## src/rtl/fetch_stage.sv

```systemverilog
// Instruction-fetch control stage wrapped around the external PC register.
// Issues one instruction-memory read at a time, turns each response into a
// {pc, instr} packet for decode, produces the next-PC/load strobe and handles
// execute redirects by flushing the packet and discarding in-flight data.
module fetch_stage #(
    parameter logic [31:0] RESET_PC  = 32'h4000_0000,
    parameter logic [31:0] NOP_INSTR = 32'h0000_0013
) (
    input  logic        clk_i,
    input  logic        rst_ni,
    input  logic [31:0] pc_i,
    output logic [31:0] pc_next_o,
    output logic        pc_load_o,
    input  logic        redirect_i,
    input  logic [31:0] redirect_pc_i,
    output logic        imem_read_o,
    output logic [31:0] imem_addr_o,
    input  logic        imem_resp_i,
    input  logic [31:0] imem_rdata_i,
    output logic        if_valid_o,
    input  logic        if_ready_i,
    output logic [31:0] if_pc_o,
    output logic [31:0] if_instr_o
);

    localparam logic [1:0] ST_IDLE    = 2'd0;
    localparam logic [1:0] ST_FETCH   = 2'd1;
    localparam logic [1:0] ST_DISCARD = 2'd2;

    logic [1:0]  state_reg, state_next;
    logic        req_active_reg, req_active_next;
    logic [31:0] addr_reg, addr_next;
    logic        out_valid_reg, out_valid_next;
    logic [31:0] out_pc_reg, out_pc_next;
    logic [31:0] out_instr_reg, out_instr_next;

    logic redirect_take;
    logic resp_take;
    logic resp_fetch;
    logic drain;
    logic issue;

    // Redirects only count once the stage has left IDLE.
    assign redirect_take = redirect_i && (state_reg != ST_IDLE);
    // Any response to an outstanding request completes it, whatever the state.
    assign resp_take     = req_active_reg && imem_resp_i;
    // Only a FETCH-state response not hit by a redirect delivers a packet.
    assign resp_fetch    = resp_take && (state_reg == ST_FETCH) && !redirect_take;
    assign drain         = out_valid_reg && if_ready_i;
    // A redirect cycle does not issue: pc_i still holds the wrong-path PC.
    assign issue         = (state_reg == ST_FETCH) && !req_active_reg &&
                           (!out_valid_reg || if_ready_i) && !redirect_take;

    // Next-PC and load strobe; a redirect overrides the sequential +4 load.
    always_comb begin
        pc_load_o = 1'b0;
        pc_next_o = pc_i + 32'd4;
        if (redirect_take) begin
            pc_load_o = 1'b1;
            pc_next_o = redirect_pc_i & 32'hFFFF_FFFC;
        end else if (resp_fetch) begin
            pc_load_o = 1'b1;
            pc_next_o = addr_reg + 32'd4;
        end
    end

    // Control state: DISCARD waits out a request made on the wrong path.
    always_comb begin
        state_next = state_reg;
        case (state_reg)
            ST_IDLE: begin
                state_next = ST_FETCH;
            end
            ST_FETCH: begin
                if (redirect_take && req_active_reg && !imem_resp_i) begin
                    state_next = ST_DISCARD;
                end
            end
            ST_DISCARD: begin
                if (resp_take) begin
                    state_next = ST_FETCH;
                end
            end
            default: begin
                state_next = ST_IDLE;
            end
        endcase
    end

    // Request tracking: address latched at issue and held until the response.
    always_comb begin
        req_active_next = req_active_reg;
        addr_next       = addr_reg;
        if (resp_take) begin
            req_active_next = 1'b0;
        end else if (issue) begin
            req_active_next = 1'b1;
            addr_next       = pc_i;
        end
    end

    // Packet buffer: flush beats refill, refill beats drain.
    always_comb begin
        out_valid_next = out_valid_reg;
        out_pc_next    = out_pc_reg;
        out_instr_next = out_instr_reg;
        if (redirect_take) begin
            out_valid_next = 1'b0;
            out_instr_next = NOP_INSTR;
        end else if (resp_fetch) begin
            out_valid_next = 1'b1;
            out_pc_next    = addr_reg;
            out_instr_next = imem_rdata_i;
        end else if (drain) begin
            out_valid_next = 1'b0;
        end
    end

    // State registers with asynchronous reset.
    always_ff @(posedge clk_i or negedge rst_ni) begin
        if (!rst_ni) begin
            state_reg      <= ST_IDLE;
            req_active_reg <= 1'b0;
            addr_reg       <= RESET_PC;
            out_valid_reg  <= 1'b0;
            out_pc_reg     <= RESET_PC;
            out_instr_reg  <= NOP_INSTR;
        end else begin
            state_reg      <= state_next;
            req_active_reg <= req_active_next;
            addr_reg       <= addr_next;
            out_valid_reg  <= out_valid_next;
            out_pc_reg     <= out_pc_next;
            out_instr_reg  <= out_instr_next;
        end
    end

    assign imem_read_o = req_active_reg;
    assign imem_addr_o = addr_reg;
    assign if_valid_o  = out_valid_reg;
    assign if_pc_o     = out_pc_reg;
    assign if_instr_o  = out_instr_reg;

endmodule

```

## config.mk

```make
export PLATFORM = asap7
export DESIGN_NAME = fetch_stage
export DESIGN_NICKNAME = d
export VERILOG_FILES = /design/src/rtl/fetch_stage.sv
export SDC_FILE = /design/constraint.sdc
export NUM_CORES = 1
export LEC_CHECK = 0
export ABC_CLOCK_PERIOD_IN_PS = 830
export BUFFER_PORTS_ARGS = -buffer_cell BUFx2_ASAP7_75t_R
export CORE_MARGIN = 1
export CORE_UTILIZATION = 40
export CORNER = WC
export DETAILED_ROUTE_END_ITERATION = 10
export GPL_TIMING_DRIVEN = 0
export PLACE_DENSITY = 0.65
export RECOVER_POWER = 50
export SYNTH_ARGS = -nofsm -noshare
export SYNTH_HDL_FRONTEND = slang
export SYNTH_SLANG_ARGS = --single-unit
```

## constraint.sdc

```tcl
# times in ps, capacitances in fF
create_clock -name clk_i -period 830 [get_ports clk_i]
set_input_delay 41.5 -clock clk_i [delete_from_list [all_inputs] [get_ports clk_i]]
set_output_delay 41.5 -clock clk_i [all_outputs]
set_load 3 [all_outputs]
```

## Word level (Yosys, flattened, before mapping)

Cells that the tools add are included.

| storage, ports and cells | value |
|---|---|
| register bits | 100 |
| latch bits | 0 |
| memory bits (writable) | 0 |
| ROM bits | 0 |
| input port bits | 101 |
| output and inout port bits | 131 |
| word-level logic and storage cells | 51 |
| memories kept | 0 |

| operators by class | value |
|---|---|
| add/subtract/negate cells | 2 |
| $mul | 0 |
| div/mod/pow operators | 0 |
| order comparisons | 0 |
| eq/ne operators | 4 |
| shifts and indexed selects | 0 |
| muxes and demuxes | 14 |
| bitwise gates (word level) | 2 |
| reduce and logical (&&, ||, !) cells | 23 |

Operators with widths:

| cell | count |
|---|---|
| 32-bit 2-to-1 mux | 4 |
| 32-bit by 3-bit adder with 32-bit output (second input constant) | 2 |
| 1-bit logical AND | 10 |
| 1-bit 2-to-1 mux | 7 |
| 2-bit case mux with 3 select lines | 1 |
| 2-bit AND reduction | 3 |
| 2-bit nonzero test | 3 |
| 1-bit zero test | 4 |
| 2-bit 2-to-1 mux | 2 |
| 3-bit nonzero test | 1 |
| 2-bit by 1-bit == test with 1-bit output (second input constant) | 1 |
| 2-bit == test (second input constant) | 1 |
| 2-bit zero test | 1 |
| 2-bit by 1-bit inequality test with 1-bit output (second input constant) | 1 |
| 2-bit inequality test (second input constant) | 1 |
| 1-bit inverter | 2 |
| 1-bit logical OR | 1 |

## Longest topological paths before layout

Gate-level depths: netlist of the first run.

| depth | value |
|---|---|
| depth in word-level cells | 6 |
| mapped depth | 10 |
| depth with buffers taken out | 7 |

## Least setup slack after synthesis of the first run

OpenSTA, ideal clock, no wires.

| timing path | value |
|---|---|
| path kind | register to output |
| start point | reg state_reg[0] |
| end point | out pc_next_o[31] |
| arrival | 560.6 ps |
| slack | 227.9 ps |
| cell stages (with the launch flop) | 10 |
| cell sequence | DFFASRHQNx1 INVx1 AND5x1 BUFx2 NAND2x1 AO22x1 OR4x1 OR4x1 OA211x2 BUFx3 |

| on the way | value |
|---|---|
| word-level cells in the longest chain between the ends | 6 |
| elaborated cells on any way between the ends | 8 |
| those cells by class | 1 x eq/ne; 2 x mux; 5 x reduce/logical |

RTL lines:

| element | line | text |
|---|---|---|
| from (decl) | 30 | `logic [1:0] state_reg, state_next;` |
| from (signal assigned) | 129 | `state_reg <= state_next;` |
| 2-bit nonzero test | 44 | `assign redirect_take = redirect_i && (state_reg != ST_IDLE);` |
| 1-bit logical AND | 44 |  |
| 1-bit zero test | 48 | `assign resp_fetch = resp_take && (state_reg == ST_FETCH) && !redirect_take;` |
| 1-bit logical AND | 48 |  |
| 32-bit 2-to-1 mux | 61 | `end else if (resp_fetch) begin` |
| 32-bit 2-to-1 mux * | 58 | `if (redirect_take) begin` |
| to (decl) | 12 | `output logic [31:0] pc_next_o,` |

Every way passes the cells marked *; elsewhere a longest branch is shown, timed or not.

## Worst setup path after layout of the first run

Same ends and word-level chain as after synthesis.

==> impl_results.md, run 1 <==
- Num ports: 232
- Insertion delay to the later sink of the worst-skew pair: 101 ps
- CP Max Fanout: 10
- Crit path capture type: output pin
- Routability congestion estimate: 0.589
- PwrDens: 5000 nW/um2
- Total gr overflow: 0
- Measured slew at the worst slew-check pin: a little under 300 ps
- Largest net degree at the start of global routing: around 40
- Vias in the first global route: 8087
- Routed wire length per instance: 2.24 um
- Global-route usage over all layers: 11.9%
- Share of post-route cells with drive strength above 1: between 40% and 50%
- Synthesized area: between 90 and 100 um2
- Worst rel slew slack: 8.24%
- Setup Skew: 9.49 ps
- Slowest stage delay, CP: 115 ps
- Cell count after synthesis: between 700 and 800
- Root Driver: BUFx4
- Min-delay worst type: input pin to register
- FMAX: ~1200 MHz
- Vias per cell: 6.71
- Pre-Repair DR Iteration Count: 4
- Seq cells post-synth: 100
- CP Data Required Time: between 700 and 800 ps
- CTS Buf Count: 9
- Final std cells w/o fill: 1334
- Total core area: approximately 230 um2
- Syn. warnings: 1
- Htree depth: 3
- XOR/XNOR Fraction of Synth Area: under 10%
- Kind of critical path: register to output pin
- TritonCTS clock tree: built
- Crit path launch type: register
- Final Hold Viols: 0
- Area fraction in compound gates after synthesis: just over 20%
- Port Buf Inserts: 229
- Period utilization: 97.0%
- # nets final: roughly 1300
- Area grow syn2layout: 38.6%
- Initial drt markers: 184
- Diode count: 0
- Placed Area: between 100 and 150 um2
- P_leak: 1310 nW
- Sequential share of the synthesized area: between 40 and 50%
- Final Max Tran Viols: 0
- First-pass GRT wire length: around 4400 um
- Finished Cell Area: 129 um2
- Final ANT Viol Nets: 0
- Peak supply drop: ~1500 uV
- Final setup vio count: 0
- Clk slew on worst S/H paths: 50 ps
- DP Cell Count: 1186
- Adder-Cell Fraction of Synth Area: 0%
- CP Cell Sequence: INVx1, AND5x1, BUFx2, NAND2x1, AO22x1, OR4x1, OR4x1, OA211x2, BUFx3, BUFx2
- Fillcell total: roughly 1300
- Critical path arrival: ~760 ps
- Vias: 8951
- Outcome: complete, no violations
- Die Span Y: roughly 17 um
- Setup TNS Final: 0 ps
- Synth cell types: 31
- Largest family of logic cells by synthesized area: simple AND/OR/NAND/NOR gates
- Clock Path Buffers: 2
- Avg Inst Size Synth: 0.126 um2
- Slowest-stage cell, CP: DFFASRHQNx1
- Cell row count: 56
- Final core occ: 56.2%
- Die width: 17.3 um
- Fin crit period: a little over 800 ps
- Dpl hpwl: 2220 um
- Routed Wire Length: about 3000 um
- Maximum Capacitance Violations: 0
- Die ar.: between 200 and 300 um2
- RSZ-0062 raised after global routing: no
- Area fraction in and, or, nand and nor cells after synthesis: 26.0%
- Drt drc: 0
- Sink Count: 100
- Starting density of the core: 40.6%
[power by group]
| part | total, mW | internal [mW] | switching [mW] | leakage, nW |
|---|---|---|---|---|
| clock network | 0.0662 | 0.0235 | 0.0427 | 30.5 |
| registers | 0.208 | 0.171 | 0.0374 | 230 |
| logic | 0.373 | 0.165 | 0.207 | 1050 |
[layer usage]
layer	wire length [um]	vias to the layer above	track usage [%]
M4	365	132	2.79
M7	0	-	0
M2	1100	4770	28.5
M1	-	3292	-
M6	0	0	0
M3	1400	757	23.4
M5	126	0	3.45
[placed cells by master (no fill, tap or decap), types with 4 or more instances in the layout]
| cell | synthesis | layout |
|---|---|---|
| AND2x2 | 37 | 37 |
| AND3x1 | 43 | 43 |
| AND4x1 | 12 | 12 |
| AND5x1 | 8 | 8 |
| AO21x1 | 113 | 113 |
| AO22x1 | 7 | 7 |
| AO31x2 | 4 | 4 |
| BUFx2 | 50 | 411 |
| BUFx4 | 0 | 10 |
| DFFASRHQNx1 | 100 | 100 |
| INVx1 | 112 | 112 |
| NAND2x1 | 72 | 72 |
| NAND3x1 | 4 | 4 |
| NOR2x1 | 42 | 42 |
| OA211x2 | 7 | 7 |
| OA21x2 | 50 | 50 |
| OAI21x1 | 7 | 7 |
| OR2x2 | 8 | 8 |
| OR3x1 | 19 | 19 |
| OR4x1 | 11 | 11 |
| OR5x1 | 9 | 9 |
| TIEHIx1 | 1 | 100 |
| XNOR2x2 | 5 | 5 |
| XOR2x2 | 11 | 11 |
[cell families (layout without fill, tap and decap cells)]
logic type,count (synthesis),after routing
simple gates,265,265
compound gates,194,194
buf+inv,166,545
flops,100,100
xor+xnor,18,18
other cells,1,100
[worst max-delay path, delay by kind of cell, from the launching register on]
family | cells | cell delay [ps]
AO/OA/AOI/OAI | 2 | 114
buffers and inverters | 4 | 165
AND/OR/NAND/NOR | 4 | 263
flip-flops | 1 | 115
[per-stage QoR]
step | worst slack [ps] | power, mW | hold slack, ps
3_3_place_gp | 134 | 0.572 | 77.7
2_1_floorplan | 228 | 0.460 | -1.34
6_report | 24.7 | 0.648 | 5.48
5_1_grt | 7.27 | 0.671 | 0.462
4_1_cts | 14.1 | 0.647 | 0.371
3_5_place_dp | 134 | 0.575 | 63.6
[Yosys cell counts]
master / n / share of area (%)
AO21x1: 113 / 11
INVx1: 112 / 5.2
DFFASRHQNx1: 100 / 41
NAND2x1: 72 / 6.7
BUFx2: 50 / 3.9
OA21x2: 50 / 5.5
AND3x1: 43 / 4.0
NOR2x1: 42 / 3.9
AND2x2: 37 / 3.5
OR3x1: 19 / 1.8
AND4x1: 12 / 1.3
OR4x1: 11 / 1.2
XOR2x2: 11 / 1.9
OR5x1: 9 / 1.1
AND5x1: 8 / 1.0
OR2x2: 8 / 0.75
AO22x1: 7 / 0.98
OA211x2: 7 / 0.87
OAI21x1: 7 / 0.87
XNOR2x2: 5 / 0.86
AO31x2: 4 / 1.0
NAND3x1: 4 / 0.69
AOI22x1: 2 / 0.31
INVx2: 2 / 0.12
OA22x2: 2 / 0.31
XNOR2x1: 2 / 0.37
AO221x1: 1 / 0.16
AOI21x1: 1 / 0.12
BUFx3: 1 / 0.094
BUFx6f: 1 / 0.16
TIEHIx1: 1 / 0.047
[final cells by class]
cell class,instances,area (um2),share of cell area (%)
Multi-Input combinational cell,477,46.5,35.9
Buffer,52,3.89,3.01
Clock buffer,10,1.12,0.867
Inverter,114,5.02,3.87
Tap cell,112,3.27,2.52
Clock inverter,6,0.860,0.664
Sequential cell,100,37.9,29.3
Timing Repair Buffer,363,26.5,20.5
Tie cell,100,4.37,3.38
[final timing paths]
kind | endpoint | startpoint | slack [ps] | depth (start not counted)
worst max-delay path | pc_next_o[31] | state_reg[0]$_DFFE_PN0P_ | 25 | 10
worst min-delay path | imem_addr_o[26]$_DFFE_PN0P_ | pc_i[26] | 5 | 3
worst max register to register | if_pc_o[12]$_DFFE_PN0P_ | state_reg[0]$_DFFE_PN0P_ | 169 | 9
worst min register to register | if_pc_o[25]$_DFFE_PN0P_ | if_pc_o[25]$_DFFE_PN0P_ | 104 | 2
max in group asynchronous | imem_addr_o[30]$_DFFE_PN1P_ | rst_ni | 456 | 6
min in group asynchronous | if_instr_o[27]$_DFFE_PN0P_ | rst_ni | 70 | 5
[what timing repair did]
item	in CTS	in global routing
hold buffers	126	3
setup buffers	0	3
hold endpoints to repair	97	3
gates resized for setup	0	1
setup endpoints to repair	0	7
(Power assumes the default switching activity.)
==> run 2: changes to the inputs <==
- CTS_BUF_LIST: not set -> BUFx4_ASAP7_75t_R
==> impl_results.md, run 2 (synthesis results as in run 1) <==
- Drt drc: 0
- CP Cell Sequence: INVx1, AND5x1, BUFx2, NAND2x1, AO22x1, OR4x1, OR4x1, OA211x2, BUFx3, BUFx2
- Fillcell total: 1349
- Vias: 8966
- Commonest non-fill, non-tap cells in the layout: 411 x BUFx2, 113 x AO21x1, 112 x INVx1
- Die Span Y: 17.3 um
- Final Hold Viols: 0
- DP Cell Count: 1186
- Total gr overflow: 0
- Maximum Capacitance Violations: 0
- Flop pwr share: 32.3%
- Diode count: 0
- Period utilization: 97.2%
- Final ANT Viol Nets: 0
- Tot Pwr: ~0.64 mW
- Clock Path Buffers: 2
- First-pass GRT wire length: 4450 um
- Port Buf Inserts: between 200 and 250
- Setup TNS Final: 0 ps
- Global-route usage over all layers: 11.9%
- Multi-input logic area: 46.5 um2
- Insertion delay to the later sink of the worst-skew pair: approximately 100 ps
- CTS Buf Count: 9
- Share of post-route cells with drive strength above 1: a little under half
- FMAX: 1240 MHz
- RSZ-0062 raised after global routing: no
- CP Max Fanout: 10
- Slowest stage delay, CP: about 120 ps
- Crit path capture type: output pin
- Logic gate share of total power: approximately 58%
- TritonCTS clock tree: built
- # nets final: around 1300
- Crit path launch type: register
- CP Data Required Time: 789 ps
- Root Driver: BUFx4
- Pint: approximately 0.36 mW
- Final setup vio count: 0
- Routed Wire Length: 2990 um
- Routability congestion estimate: 0.589
- Slowest-stage cell, CP: DFFASRHQNx1
- Die width: 17.3 um
- Peak supply drop: 1460 uV
- Area grow syn2layout: 38.5%
- PwrDens: 4990 nW/um2
- Kind of critical path: register to output pin
- Dpl hpwl: 2220 um
- Final Max Tran Viols: 0
- Cell row count: 56
- Vias per cell: 6.72
- Register area: 37.9 um2
- Critical path arrival: between 700 and 800 ps
- Pre-Repair DR Iteration Count: 4
- Final std cells w/o fill: about 1300
- P_leak: 1310 nW
- Initial drt markers: 209
- Switching Fraction: 44.6%
- Worst rel slew slack: about 7.6%
- Total core area: 230 um2
- Vias in the first global route: 8086
- Placement Setup Slack: 134 ps
- Setup Skew: around 9.7 ps
- Die ar.: 299 um2
- Switching power of the nets: 0.287 mW
- Largest net degree at the start of global routing: between 40 and 50
- Fin crit period: 807 ps
- Min-delay worst type: input pin to register
- Routed wire length per instance: 2.24 um
- Clock network power share: 9.8%
- Final WS setup: 22.9 ps
- Num ports: roughly 230
- Starting density of the core: 40.6%
- Outcome: complete, no violations
- Htree depth: 3
- Clk slew on worst S/H paths: about 50 ps
- Sink Count: 100
- Measured slew at the worst slew-check pin: about 300 ps
- Most common cell after layout, fill and taps aside: BUFx2
-- run 2: changes by cell type in the layout (fill, tap and decap cells not counted) --
| cell | change |
|---|---|
| INVx2 | +1 |
| BUFx10 | -1 |
-- run 2: final cells by class --
| cell class | instances | share of cell area, % |
|---|---|---|
| plain buffers | 52 | 3.01 |
| repair buffers | 363 | 20.5 |
| flip-flops and latches | 100 | 29.3 |
| well taps | 112 | 2.53 |
| tie cells | 100 | 3.38 |
| multi-input cells | 477 | 36.0 |
| inverters | 114 | 3.88 |
| clock buffers | 9 | 0.710 |
| clock inverters | 7 | 0.710 |
-- run 2: per-layer routing --
| layer | vias to the layer above | GRT usage, % | routed length (um) |
|---|---|---|---|
| M7 | - | 0 | 0 |
| M6 | 0 | 0 | 0 |
| M5 | 0 | 3.45 | 123 |
| M4 | 132 | 2.79 | 365 |
| M3 | 760 | 23.4 | 1400 |
| M2 | 4782 | 28.6 | 1100 |
| M1 | 3292 | - | - |
-- run 2: stage by stage --
| step | utilization, % | hold slack [ps] | instance area (um2) |
|---|---|---|---|
| 2_1_floorplan | - | -1.34 | 97.7 |
| 3_3_place_gp | 51.1 | 77.7 | 118 |
| 3_5_place_dp | 51.4 | 63.6 | 118 |
| 4_1_cts | 56.2 | 0.371 | 129 |
| 5_1_grt | 56.2 | 0.541 | 129 |
| 6_report | 56.2 | 4.10 | 129 |
-- run 2: worst max-delay path: cells and delay by family, from the launching register on --
| family | cells | cell delay, ps |
|---|---|---|
| buffers and inverters | 4 | 165 |
| AND/OR/NAND/NOR | 4 | 264 |
| flip-flops | 1 | 115 |
| AO/OA/AOI/OAI | 2 | 114 |
-- run 2: power by group through the flow --
| stage | combinational, mW | clock [mW] | sequential (mW) |
|---|---|---|---|
| floorplan | 0.255 | 0 | 0.205 |
| global placement | 0.361 | 0 | 0.211 |
| detailed placement | 0.363 | 0 | 0.212 |
| CTS | 0.372 | 0.0631 | 0.208 |
| global route | 0.389 | 0.0664 | 0.212 |
| finish | 0.373 | 0.0629 | 0.209 |
-- run 2: what timing repair did --
item,in CTS,in global routing
setup buffers,0,3
endpoints found under the setup margin,0,7
gates resized for setup,0,1
hold endpoints to repair,97,3
hold buffers,126,3
-- run 2: worst paths after layout --
| kind | from | to | slack (ps) | depth (start not counted) |
|---|---|---|---|---|
| setup / recovery | state_reg[0]$_DFFE_PN0P_ | pc_next_o[31] | 23 | 10 |
| hold / removal | pc_i[26] | imem_addr_o[26]$_DFFE_PN0P_ | 4 | 3 |
| setup reg to reg | state_reg[0]$_DFFE_PN0P_ | if_pc_o[17]$_DFFE_PN0P_ | 166 | 9 |
| hold reg to reg | if_pc_o[10]$_DFFE_PN0P_ | if_pc_o[10]$_DFFE_PN0P_ | 104 | 2 |
| max in group asynchronous | rst_ni | imem_addr_o[30]$_DFFE_PN1P_ | 455 | 6 |
| min in group asynchronous | rst_ni | if_instr_o[27]$_DFFE_PN0P_ | 70 | 5 |
==> run 3: changes to the inputs <==
- CTS_BUF_LIST: BUFx4_ASAP7_75t_R -> BUFx8_ASAP7_75t_R
==> impl_results.md, run 3 (synthesis results as in run 1) <==
- Die ar.: 299 um2
- Commonest non-fill, non-tap cells in the layout: 345 x BUFx2, 113 x AO21x1, 112 x INVx1
- Total core area: between 200 and 250 um2
- M3 Wirelength: 1360 um
- Critical path arrival: 758 ps
- Worst r2r path cells: 9
- Register area: 37.9 um2
- Slowest-stage cell, CP: DFFASRHQNx1
- Fin crit period: 799 ps
- Routed wire length per instance: 2.30 um
- Clock Path Buffers: 2
- Multi-input logic area: about 47 um2
- Area grow syn2layout: 33.9%
- Switching power of the nets: 0.286 mW
- Drt drc: 0
- Global-route usage over all layers: 11.6%
- Total gr overflow: 0
- TritonCTS clock tree: built
- Hold_sp: pc_i[8]
- Insertion delay to the later sink of the worst-skew pair: 83 ps
- Crit path top cell by count: BUFx2
- Crit path launch type: register
- Crit path capture type: output pin
- Vias per cell: roughly 6.8
- Sink Count: 100
- Final std cells w/o fill: 1267
- Setup Skew: 6.78 ps
- Final Max Tran Viols: 0
- Routed Wire Length: 2920 um
- Clk slew on worst S/H paths: 32 ps
- Routability congestion estimate: 0.589
- CP Data Required Time: 789 ps
- WL M4: 351 um
- Worst reg2reg setup slack: ~160 ps
- Die Span Y: 17.3 um
- Worst rel slew slack: 7.96%
- Switching Fraction: 43.8%
- Largest net degree at the start of global routing: just over 40
- Worst setup path startpoint: state_reg[1]$_DFFE_PN0P_
- Diode count: 0
- Flop pwr share: around a third
- Pre-Repair DR Iteration Count: 4
- Die width: 17.3 um
- Most common cell after layout, fill and taps aside: BUFx2
- Initial drt markers: 188
- Period utilization: 96.3%
- Final Hold Viols: 0
- Slowest stage delay, CP: 117 ps
- P_leak: 1260 nW
- FMAX: 1250 MHz
- CP Max Fanout: 10
- Vias in the first global route: approximately 7700
- Hold Path End: imem_addr_o[8]$_DFFE_PN0P_
- Final ANT Viol Nets: 0
- R2r endpoint: if_pc_o[12]$_DFFE_PN0P_
- Kind of critical path: register to output pin
- Final setup vio count: 0
- Port Buf Inserts: 229
- PwrDens: about 5200 nW/um2
- Maximum Capacitance Violations: 0
- CTS Buf Count: 9
- Fillcell total: 1336
- Min-delay worst type: input pin to register
- # nets final: 1251
- Measured slew at the worst slew-check pin: 295 ps
- Peak supply drop: 1520 uV
- Dpl hpwl: 2220 um
- Hold path cells: 2
- Root Driver: BUFx8
- Logic gate share of total power: ~56%
- Starting density of the core: 40.6%
- Final core occ: between 50% and 60%
- Share of post-route cells with drive strength above 1: 42.4%
- Htree depth: 3
- Setup TNS Final: 0 ps
- Worst r2r src: state_reg[0]$_DFFE_PN0P_
- Pint: roughly 0.37 mW
- CP Cell Sequence: INVx2, OR5x1, BUFx6f, BUFx2, BUFx2, BUFx2, OA21x2, OR3x1, AO31x2, BUFx2
- First-pass GRT wire length: approximately 4300 um
- RSZ-0062 raised after global routing: no
- DP Cell Count: 1186
- Vias: 8584
- Outcome: complete, no violations
- Num ports: 232
- Post-CTS setup buffers: 0
- Wire length on M2: 1080 um
- Clock network power share: 11.9%
- Cell row count: 56
run 3: changes by cell type in the layout (fill, tap and decap cells not counted), sizes merged:
| cell | change |
|---|---|
| BUF | -67 |
run 3: through the flow:
stage	total power, mW	worst slack [ps]	hold slack [ps]	instance area, um2
floorplan	0.460	228	-1.34	97.7
global placement	0.572	134	77.7	118
detailed placement	0.575	134	63.6	118
CTS	0.655	39.1	0.00525	125
global route	0.677	16.6	0.722	125
finish	0.653	30.9	2.58	125
run 3: repair_timing:
item / CTS / global route
gates resized for setup: 0 / 0
hold buffers: 62 / 3
endpoints found under the hold margin: 90 / 3
run 3: area by class of cell:
cell class | instances | area share (%)
Multi-Input combinational cell | 477 | 37.2
Sequential cell | 100 | 30.3
Timing Repair Buffer | 296 | 17.3
Inverter | 114 | 4.01
Tie cell | 100 | 3.50
Buffer | 52 | 3.10
Tap cell | 112 | 2.61
Clock buffer | 9 | 1.26
Clock inverter | 7 | 0.734
run 3: worst max-delay path by stage:
stage	to	slack [ps]	cells after the start
after floorplan	pc_next_o[31]	228	9
after global placement	pc_next_o[20]	134	10
after detailed placement	pc_next_o[20]	134	10
after CTS	pc_next_o[20]	39	10
after global routing	pc_next_o[20]	17	10
final	pc_next_o[20]	31	10
run 3: metal layers:
| metal | part of all wire, % | vias up | track usage, % |
|---|---|---|---|
| M1 | - | 3157 | - |
| M2 | 37 | 4626 | 27.5 |
| M3 | 47 | 664 | 22.8 |
| M4 | 12 | 137 | 3.44 |
| M5 | 4.3 | 0 | 3.36 |
| M6 | 0 | 0 | 0 |
| M7 | 0 | - | 0 |
run 3: power by group through the flow:
stage	sequential (mW)	combinational (mW)	clock, mW
3_5_place_dp	0.212	0.363	0
5_1_grt	0.213	0.383	0.0813
2_1_floorplan	0.205	0.255	0
3_3_place_gp	0.211	0.361	0
6_report	0.209	0.366	0.0774
4_1_cts	0.209	0.368	0.0777
run 3: worst max-delay path, delay by kind of cell, from the launching register on:
kind / cells / cell delay [ps]
AOI/OAI and AO/OA: 2 / 87
buffers and inverters: 6 / 313
DFF: 1 / 117
and+or+nand+nor: 2 / 151
